### src/rtl/dec_decode_arbiter.sv
// rtl/dec_decode_arbiter.sv - round-robin arbiter sharing one external 4-to-10 decoder between two requesters
module dec_decode_arbiter #(
    parameter int unsigned SETTLE = 1
) (
    input  logic       clk,
    input  logic       rst,
    input  logic       req0_valid,
    input  logic [3:0] req0_code,
    output logic       req0_ready,
    input  logic       req1_valid,
    input  logic [3:0] req1_code,
    output logic       req1_ready,
    output logic [3:0] dec_a,
    output logic       dec_c,
    input  logic [9:0] dec_b,
    output logic       rsp_valid,
    output logic       rsp_id,
    output logic [9:0] rsp_onehot,
    output logic       rsp_err,
    input  logic       rsp_ready,
    output logic [7:0] err_count
);

    typedef enum logic [1:0] {IDLE, DRIVE, SAMPLE, RESP} state_t;

    state_t     state;
    state_t     state_next;
    logic       ptr;
    logic [3:0] code_q;
    logic       id_q;
    logic [3:0] cnt;
    logic       grant_id;
    logic       accept;
    logic       handshake;

    // Preferred requester wins when valid; otherwise the other one is taken.
    always_comb begin
        grant_id = ptr;
        if (ptr == 1'b0) begin
            grant_id = req0_valid ? 1'b0 : 1'b1;
        end else begin
            grant_id = req1_valid ? 1'b1 : 1'b0;
        end
    end

    assign accept    = (state == IDLE) && (req0_valid || req1_valid) && !rst;
    assign handshake = (state == RESP) && rsp_ready;

    always_comb begin
        state_next = state;
        req0_ready = 1'b0;
        req1_ready = 1'b0;
        dec_a      = 4'd0;
        dec_c      = 1'b1;
        rsp_valid  = 1'b0;
        case (state)
            IDLE: begin
                req0_ready = accept && !grant_id;
                req1_ready = accept && grant_id;
                if (accept) begin
                    state_next = DRIVE;
                end
            end
            DRIVE: begin
                dec_a = code_q;
                dec_c = 1'b0;
                if (cnt == 4'd0) begin
                    state_next = SAMPLE;
                end
            end
            SAMPLE: begin
                dec_a      = code_q;
                dec_c      = 1'b0;
                state_next = RESP;
            end
            RESP: begin
                rsp_valid = 1'b1;
                if (rsp_ready) begin
                    state_next = IDLE;
                end
            end
            default: state_next = IDLE;
        endcase
    end

    always_ff @(posedge clk or posedge rst) begin
        if (rst) begin
            state <= IDLE;
        end else begin
            state <= state_next;
        end
    end

    always_ff @(posedge clk or posedge rst) begin
        if (rst) begin
            ptr        <= 1'b0;
            code_q     <= 4'd0;
            id_q       <= 1'b0;
            cnt        <= 4'd0;
            rsp_onehot <= 10'd0;
            rsp_err    <= 1'b0;
            err_count  <= 8'd0;
        end else begin
            if (accept) begin
                code_q <= grant_id ? req1_code : req0_code;
                id_q   <= grant_id;
                cnt    <= 4'(SETTLE - 1);
            end else if (state == DRIVE && cnt != 4'd0) begin
                cnt <= cnt - 4'd1;
            end
            if (state == SAMPLE) begin
                rsp_onehot <= dec_b;
                rsp_err    <= (code_q > 4'd9) || ($countones(dec_b) != 1);
            end
            if (handshake) begin
                ptr <= ~id_q;
                if (rsp_err && err_count != 8'hff) begin
                    err_count <= err_count + 8'd1;
                end
            end
        end
    end

    assign rsp_id = id_q;

endmodule
### config.mk
export PLATFORM = ihp-sg13g2
export DESIGN_NAME = dec_decode_arbiter
export DESIGN_NICKNAME = d
export VERILOG_FILES = /design/src/rtl/dec_decode_arbiter.sv
export SDC_FILE = /design/constraint.sdc
export NUM_CORES = 1
export LEC_CHECK = 0
export BUFFER_PORTS_ARGS = -buffer_cell sg13g2_buf_2
export CAP_MARGIN = 20
export CORE_ASPECT_RATIO = 1.75
export CORE_MARGIN = 20
export CORE_UTILIZATION = 35
export DETAILED_ROUTE_END_ITERATION = 8
export SYNTH_ARGS = -nofsm -noshare
export SYNTH_HDL_FRONTEND = slang
export SYNTH_SLANG_ARGS = --single-unit
### constraint.sdc
create_clock -name clk -period 1.8 [get_ports clk]
set_input_delay 0.36 -clock clk [delete_from_list [all_inputs] [get_ports clk]]
set_output_delay 0.36 -clock clk [all_outputs]
set_load 0.01 [all_outputs]
==> metrics.yaml, run 1 <==
logic_synthesis:
  synth_commonest_cells: "31 x dfrbpq_1, 14 x nor2_1, 12 x nand2_1"
  synth_fp_nets: 173
  yosysSeqAreaShare_pct: 55.8
  syn_avg_cell_area_um2: 18.1
  ys.flop_type: "dfrbpq_1"
  synth_area_leaders: "dfrbpq_1 56%, mux2_1 6.7%, nor2_1 3.7%, a21oi_1 3.7%, nand2_1 3.2%"
  ys_warn_count: 1
  yosysMostFrequentCell: "dfrbpq_1"
  yosys_register_bits: 31
  yosysTopAreaCell: "dfrbpq_1"
  yosysUniqueCellTypes: 27
  synth_cells: 150
  yosysTopAreaCellShare_pct: 55.8
  syn-cell-area_mm2: 0.00272
cells_and_area:
  antenna_cells: 0
  utilization_pct: 44.6
  finalInstanceArea_mm2: 0.00335
  fin_cells: 216
  drive_gt1_share_pct: 29.2
  area_delta_synth_final_pct: 23.3
  final_nets: 240
setup_path:
  worstRegToRegCells: 5
  r2r_start: "state[0]"
  cpMaxStageDelayCell: "nor3_1"
  critPathMaxFanout: 5
  cp.required_ns: 1.44
  crit_path_start_kind: "primary input"
  worstSetupPathType: "in -> out"
  crit_buf_inv: 3
  worstPathArrival_ns: 1.03
  max_stage_delay_ns: 0.19
  crit_path_end_kind: "output port"
  reg2reg_slack_ns: 0.66
  rr_endpoint: "err_count[5]"
  cp_top_family: "simple AND/OR/NAND/NOR gates"
  worst_path_most_repeated_cell: "buf_2"
  crit_chain: "buf_2 > inv_2 > o21ai_1 > nor3_1 > nor2b_1 > buf_2"
grt:
  grt-ovfl-total: 0
  grt_pass1_wl_um: 8140
  grt_max_degree: 9
  track_usage_pct: 4.78
  antenna_found_initial: 0
  grt_pass1_vias: 1246
sta:
  skew_ns: 0.00343
  timing.final.ws_setup_ns: 0.407
  finalSetupTns_ns: 0
  hold_violations: 0
  min_period_ns: 1.39
  grt_setup_unrepaired: "false"
  fin_crit_sh_pct: 77.4
  max_slew_margin_pct: 91.4
  drv_fanout: 0
  worstMarginPinSlew_ns: 0.216
  setup_viol: 0
  maxSlewViolCount: 0
  fmax_ghz: 0.718
detailed_routing:
  drt-total-wl_um: 5140
  drc: 0
  vias_per_cell: 5.45
  wl_per_cell_um: 23.8
  top_layer: "Metal4"
  vias: 1178
  dr_wl_metal4_um: 31
  dr_wl_metal3_um: 2080
  first_pass_iters: 4
  ant_nets: 0
  wl_metal2_um: 3020
  drt_iter0_markers: 65
placed_design:
  dpl.cell_count: 206
  dp_hpwl_um: 4240
  post_dp_cell_area_mm2: 0.00322
  pre_cts_ws_ns: 0.401
  port_buffers: 50
  gp_congestion: 0.554
floorplanning:
  io_pins: 51
  design.die.area_mm2: 0.0167
  rows: 30
  start_util_pct: 36.2
  core-area_mm2: 0.00751
  die_h_um: 157
  die_w_um: 107
  taps: 0
worst_hold_path:
  hold_class: "reg -> reg"
  hold_depth: 2
  hp-start: "cnt[3]"
  min_to: "cnt[3]"
clock_tree:
  htreeDepth: 3
  path_clk_slew_ns: 0.04
  clockRootBuffer: "buf_4"
  clock_sinks: 31
  clock_path_buffers: 2
  holdBufCountCts: 0
  cts_tree: "built"
  clk_latency_ns: 0.22
  numCtsBuffers: 9
  cts_resized: 0
  cts_setup_buffers: 0
status:
  outcome: "completed"
pwr:
  ir_drop_uv: 2840
  power_per_cell_area_mw_per_mm2: 765
  leakage_nw: 273
run:
  cap_violations: 0
worst max-delay path by stage:
| stage | start | end | slack [ns] | depth (start not counted) |
|---|---|---|---|---|
| finish | rst | req0_ready | 0.41 | 6 |
| detailed placement | rst | req0_ready | 0.40 | 6 |
| CTS | rst | req0_ready | 0.39 | 6 |
| floorplan | rst | req1_ready | 0.22 | 5 |
| global route | rst | req0_ready | 0.32 | 6 |
| global placement | rst | state[0] | 0.43 | 5 |
area by class of cell:
cell class,instances,area (µm²)
clock buffer,9,131
clock inverter,1,5.44
fill,474,4160
inverter,6,34.5
multi-input combinational,110,1140
sequential,31,1520
timing repair buffer,59,519
layout by cell type, fill, tap and decap left out, types with 2 or more instances in the layout:
cell type  instances
a21o_1             2
a21oi_1           11
a22oi_1            4
and2_1             5
buf_1              9
buf_2             50
buf_4              9
dfrbpq_1          31
inv_1              6
mux2_1            10
nand2_1           12
nand2b_1           2
nand3_1            6
nor2_1            14
nor2b_1            9
nor3_1             5
o21ai_1            7
or2_1              4
xnor2_1            5
xor2_1             6
cells by family (layout without fill, tap and decap cells):
logic type      Yosys count  count (layout)  share of synthesized area [%]
flops                    31              31                           55.8
mux                      10              10                           6.67
buf+inv                   9              75                           2.07
simple gates             64              64                           20.5
compound gates           25              25                           9.07
xor+xnor                 11              11                           5.87
flip-flops by register name (all words and copies together), names as in the netlist:
signal,cells
ptr,1
cnt,4
rsp_onehot,10
rsp_id,1
err_count,8
rsp_err,1
state,2
code_q,4
stage by stage:
stage,hold slack (ns),total power [mW]
2_1_floorplan,0.266,1.93
3_3_place_gp,0.283,2.25
3_5_place_dp,0.284,2.26
4_1_cts,0.294,2.60
5_1_grt,0.299,2.73
6_report,0.290,2.57
where the power goes:
| group | internal, mW | switching, mW | total (mW) |
|---|---|---|---|
| Clock | 0.184 | 0.148 | 0.332 |
| Combinational | 0.407 | 0.350 | 0.757 |
| Sequential | 1.33 | 0.145 | 1.48 |
| Total | 1.92 | 0.643 | 2.57 |
per-layer routing:
layer	GRT usage (%)	vias to the layer above
Metal5	0	-
Metal1	-	671
Metal4	0	0
Metal3	6.75	4
Metal2	13.1	503
worst reg2reg max path, stage by stage, from the launching register on:
cell and delay (ns):
dfrbpq_1 0.26, and2_2 0.16, nand3_1 0.16, nor3_2 0.19, nor2b_2 0.15, xor2_1 0.10
No activity file was read; power rests on OpenSTA's default activity.
==> run 2, diff against run 1 <==
- ABC_AREA: default -> 1
- clock period: 1.8 -> 1.2 ns (I/O delays scaled with it)
==> metrics.yaml, run 2 <==
status:
  outcome: "completed"
cells_and_area:
  largest-register: "rsp_onehot"
  final_nets: 290
  layout_commonest_cell: "buf_2"
  largest_reg_flops: 10
  antenna_cells: 0
  drive_gt1_share_pct: 29.3
  fin_cells: 266
  final_cell_mix: "50 x buf_2, 41 x nand2_1, 29 x dfrbpq_1"
  area_delta_synth_final_pct: 26.2
  finalInstanceArea_mm2: 0.00354
  utilization_pct: 46.5
  reg.largest.list: "rsp_onehot (10), err_count (8)"
sta:
  skew_ns: 0.00562
  hold_violations: 0
  maxSlewViolCount: 0
  whs_ns: 0.203
  drv_fanout: 0
  min_period_ns: 1.11
  fmax_ghz: 0.904
  worstMarginPinSlew_ns: 0.223
  finalSetupTns_ns: 0
  grt_setup_unrepaired: "false"
  timing.final.ws_setup_ns: 0.0944
  max_slew_margin_pct: 91.1
  fin_crit_sh_pct: 92.1
  setup_viol: 0
setup_path:
  worst_path_most_repeated_cell: "nor2_2"
  crit_path_start_kind: "flip-flop"
  cp_top_family: "simple AND/OR/NAND/NOR gates"
  worstPathArrival_ns: 0.87
  worstSetupPathType: "reg -> out"
  crit_path_end_kind: "output port"
  critPathMaxFanout: 4
  crit_chain: "nor2_1 > o21ai_1 > nor2_2 > inv_2 > nor2_2 > buf_2"
  cp.required_ns: 0.96
  crit_buf_inv: 2
  cpMaxStageDelayCell: "dfrbpq_2"
  max_stage_delay_ns: 0.20
clock_tree:
  htreeDepth: 3
  clock_sinks: 31
  clk_latency_ns: 0.22
  clock_path_buffers: 2
  clockRootBuffer: "buf_4"
  path_clk_slew_ns: 0.04
  numCtsBuffers: 9
  holdBufCountCts: 0
  cts_tree: "built"
pwr:
  intPower_mw: 2.75
  p_sw_share_pct: 26.3
  power_frac_clock_pct: 13.6
  power_mw: 3.73
  leakage_nw: 267
  power_switching_mw: 0.983
  ir_drop_uv: 7020
  p_seq_share_pct: 56.7
  combPwrFrac_pct: 29.6
  power_per_cell_area_mw_per_mm2: 1050
grt:
  grt_max_degree: 9
  antenna_found_initial: 0
  grt_pass1_vias: 1388
  track_usage_pct: 4.84
  grt-ovfl-total: 0
  grt_pass1_wl_um: 8610
logic_synthesis:
  synth_fp_nets: 212
  yosysMostFrequentCell: "nand2_1"
  yosysSeqAreaShare_pct: 54.1
  synth_comb_area_leader: "simple AND/OR/NAND/NOR gates"
  yosysUniqueCellTypes: 19
  synth-simple-area-share_pct: 29.5
  yosysTopAreaCell: "dfrbpq_1"
  synth_cells: 189
  syn_avg_cell_area_um2: 14.8
  ys_warn_count: 1
  synth_area_leaders: "dfrbpq_1 54%, nand2_1 11%, nor2_1 5.7%, a21oi_1 5.5%, inv_1 4.9%"
  syn-cell-area_mm2: 0.00281
  synth_commonest_cells: "41 x nand2_1, 31 x dfrbpq_1, 25 x inv_1"
  yosys_register_bits: 31
  synth-compound-area-share_pct: 7.89
  ys.flop_type: "dfrbpq_1"
  synth_mux_area_share_pct: 0
  synthXorXnorAreaFrac_pct: 2.59
  yosysTopAreaCellShare_pct: 54.1
detailed_routing:
  dr_wl_metal4_um: 115
  top_layer: "Metal4"
  vias_per_cell: 5.04
  wl_per_cell_um: 20.6
  first_pass_iters: 4
  drc: 0
  dr_wl_metal3_um: 2270
  vias: 1341
  ant_nets: 0
  drt_iter0_markers: 57
  drt-total-wl_um: 5480
  wl_metal2_um: 3090
placed_design:
  dp_hpwl_um: 4500
  post_dp_cell_area_mm2: 0.00335
  dpl.cell_count: 250
  pre_cts_ws_ns: 0.143
  gp_congestion: 0.524
  port_buffers: 50
floorplanning:
  start_util_pct: 36.8
  io_pins: 51
  die_w_um: 108
  rows: 30
  taps: 0
  design.die.area_mm2: 0.0171
  core-area_mm2: 0.00762
  die_h_um: 158
worst_hold_path:
  hold_class: "in -> reg"
run:
  cap_violations: 0
-- run 2: cell count changes in the layout (fill, tap and decap cells not counted), sizes merged, moves of 5 or more --
cell and change:
buf +10, and2 -6, a21oi +6, nand3 +8
inv +21, nor3 -5, nand2 +32, mux2 -10
nor2 +13, xor2 -6
-- run 2: path summary, 6_finish.rpt --
path / startpoint / end / slack, ns / cells after the start
max: state[0] / req1_ready / 0.09 / 6
min: dec_b[1] / rsp_onehot[1] / 0.20 / 3
min reg2reg: cnt[3] / cnt[3] / 0.28 / 2
max reg2reg: state[0] / err_count[5] / 0.15 / 9
min in group asynchronous: rst / cnt[3] / 0.35 / 3
max in group asynchronous: rst / cnt[2] / 0.60 / 4
-- run 2: kinds of logic after synthesis --
family / Yosys count
buf+inv: 29
xor+xnor: 5
simple gates: 100
flops: 31
compound gates: 24
-- run 2: worst reg2reg max path, delay by kind of cell (launching register included) --
kind / cells / stage delay, ns
flip-flops: 1 / 0.20
buffers and inverters: 3 / 0.18
AND/OR/NAND/NOR: 5 / 0.47
XOR/XNOR: 1 / 0.09
-- run 2: power by group through the flow --
stage / combinational (mW) / clock [mW] / sequential (mW)
finish: 1.10 / 0.509 / 2.12
detailed placement: 1.09 / 0 / 2.14
global placement: 1.07 / 0 / 2.12
global route: 1.24 / 0.580 / 2.16
CTS: 1.10 / 0.533 / 2.12
floorplan: 0.594 / 0 / 2.14
-- run 2: per-layer routing --
| layer | up-vias | global-route usage [%] |
|---|---|---|
| Metal2 | 551 | 13.0 |
| Metal3 | 18 | 6.87 |
| Metal4 | 0 | 0 |
| Metal1 | 772 | - |
| Metal5 | - | 0 |
-- run 2: area by class of cell --
class                   count  area, µm²
fillers                   489       4080
inverters                  27        151
clock buffers               9        131
flip-flops and latches     31       1520
multi-input cells         129       1130
clock inverters             1       5.44
repair buffers             69        599
-- run 2: timing repair --
| item | 4_1_cts | 5_1_grt |
|---|---|---|
| setup endpoints to repair | 5 | 6 |
| gates cloned | 0 | 0 |
| gates resized for setup | 1 | 4 |
| setup buffers | 0 | 6 |
| pin swaps | 0 | 1 |
==> run 3, diff against run 2 <==
==> constraint.sdc (replaced) <==
create_clock -name clk -period 1.2 [get_ports clk]
set_input_delay 0.12 -clock clk [delete_from_list [all_inputs] [get_ports clk]]
set_output_delay 0.12 -clock clk [all_outputs]
set_load 0.01 [all_outputs]
==> metrics.yaml, run 3 (synthesis results as in run 2) <==
floorplanning:
  core-area_mm2: 0.00762
  rows: 30
  taps: 0
  design.die.area_mm2: 0.0171
  die_h_um: 158
  start_util_pct: 36.8
  die_w_um: 108
  io_pins: 51
setup_path:
  crit_buf_inv: 2
  worstSetupPathType: "reg -> out"
  cp_top_family: "simple AND/OR/NAND/NOR gates"
  worst_path_most_repeated_cell: "nor2_1"
  cp.required_ns: 1.08
  r2r_start: "state[0]"
  crit_path_start_kind: "flip-flop"
  crit_path_end_kind: "output port"
  reg2reg_slack_ns: 0.17
  rr_endpoint: "cnt[2]"
  worstPathArrival_ns: 0.97
  crit_chain: "inv_1 > nor2_1 > nor2_1 > nor2b_1 > buf_2"
  worstRegToRegCells: 7
  max_stage_delay_ns: 0.25
  cpMaxStageDelayCell: "nor2_1"
  critPathMaxFanout: 6
sta:
  drv_fanout: 0
  setup_viol: 0
  max_slew_margin_pct: 88.5
  skew_ns: 0.00422
  whs_ns: 0.0804
  grt_setup_unrepaired: "false"
  min_period_ns: 1.09
  hold_violations: 0
  fmax_ghz: 0.914
  finalSetupTns_ns: 0
  fin_crit_sh_pct: 91.2
  worstMarginPinSlew_ns: 0.289
  timing.final.ws_setup_ns: 0.106
  maxSlewViolCount: 0
detailed_routing:
  vias_per_cell: 5.12
  drt_iter0_markers: 41
  vias: 1331
  wl_per_cell_um: 21.6
  drc: 0
  first_pass_iters: 4
  ant_nets: 0
  drt-total-wl_um: 5600
grt:
  antenna_found_initial: 0
  track_usage_pct: 5.04
  grt-ovfl-total: 0
  grt_pass1_wl_um: 8830
  grt_pass1_vias: 1385
  grt_max_degree: 9
clock_tree:
  htreeDepth: 3
  clock_sinks: 31
  numCtsBuffers: 9
  clock_path_buffers: 2
  clockRootBuffer: "buf_4"
  path_clk_slew_ns: 0.04
  cts_tree: "built"
  holdBufCountCts: 0
  clk_latency_ns: 0.22
placed_design:
  dp_hpwl_um: 4540
  gp_congestion: 0.524
  post_dp_cell_area_mm2: 0.00332
  port_buffers: 50
  dpl.cell_count: 247
  pre_cts_ws_ns: 0.155
worst_hold_path:
  hold_class: "in -> reg"
  hp-start: "dec_b[5]"
  min_to: "rsp_onehot[5]"
  hold_depth: 3
cells_and_area:
  antenna_cells: 0
  final_cell_mix: "50 x buf_2, 41 x nand2_1, 31 x dfrbpq_1"
  largest-register: "rsp_onehot"
  nFillCells: 507
  layout_commonest_cell: "buf_2"
  final_nets: 284
  area_delta_synth_final_pct: 24.0
  reg.largest.list: "rsp_onehot (10), err_count (8)"
  finalInstanceArea_mm2: 0.00348
  drive_gt1_share_pct: 28.1
  utilization_pct: 45.6
  largest_reg_flops: 10
  fin_cells: 260
status:
  outcome: "completed"
pwr:
  intPower_mw: 2.72
  power_per_cell_area_mw_per_mm2: 1070
  power_switching_mw: 0.993
  leakage_nw: 267
  p_sw_share_pct: 26.7
  p_seq_share_pct: 56.9
  power_frac_clock_pct: 13.8
  combPwrFrac_pct: 29.3
  power_mw: 3.71
  ir_drop_uv: 8790
run:
  cap_violations: 0
run 3: power by group through the flow:
stage	Clock, mW	Combinational [mW]	Sequential [mW]
2_1_floorplan	0	0.594	2.14
3_3_place_gp	0	1.08	2.13
3_5_place_dp	0	1.10	2.14
4_1_cts	0.529	1.11	2.12
5_1_grt	0.580	1.23	2.15
6_report	0.513	1.09	2.11
run 3: repair_timing:
item / in CTS / in global routing
setup buffers: 0 / 3
pin swaps: 0 / 1
endpoints found under the setup margin: 1 / 2
resized for setup: 1 / 0
run 3: tightest hold or removal path, cell delays in order:
cell and delay [ns]:
buf_2 0.06, inv_1 0.04, a21oi_1 0.05
run 3: area by class of cell:
cell class	count	area, µm²	area share (%)
sequential	31	1520	43.7
multi-input combinational	129	1120	32.3
inverter	27	151	4.33
timing repair buffer	63	548	15.8
clock buffer	9	131	3.76
clock inverter	1	5.44	0.156
run 3: how the worst max path moves through the flow:
stage	start	to	slack [ns]	cells after the start
floorplan	err_count[0]	err_count[5]	0.27	9
global placement	state[0]	req0_ready	0.19	6
detailed placement	state[0]	cnt[2]	0.15	7
CTS	state[0]	req1_ready	0.04	6
global route	state[0]	req1_ready	0.002	6
finish	state[0]	dec_a[3]	0.11	5
run 3: per-layer routing:
metal | global-route usage [%] | vias to the layer above | wire (µm)
Metal5 | 0 | - | 0
Metal4 | 0 | 0 | 59
Metal3 | 7.45 | 11 | 2370
Metal2 | 13.2 | 555 | 3180
Metal1 | - | 765 | -
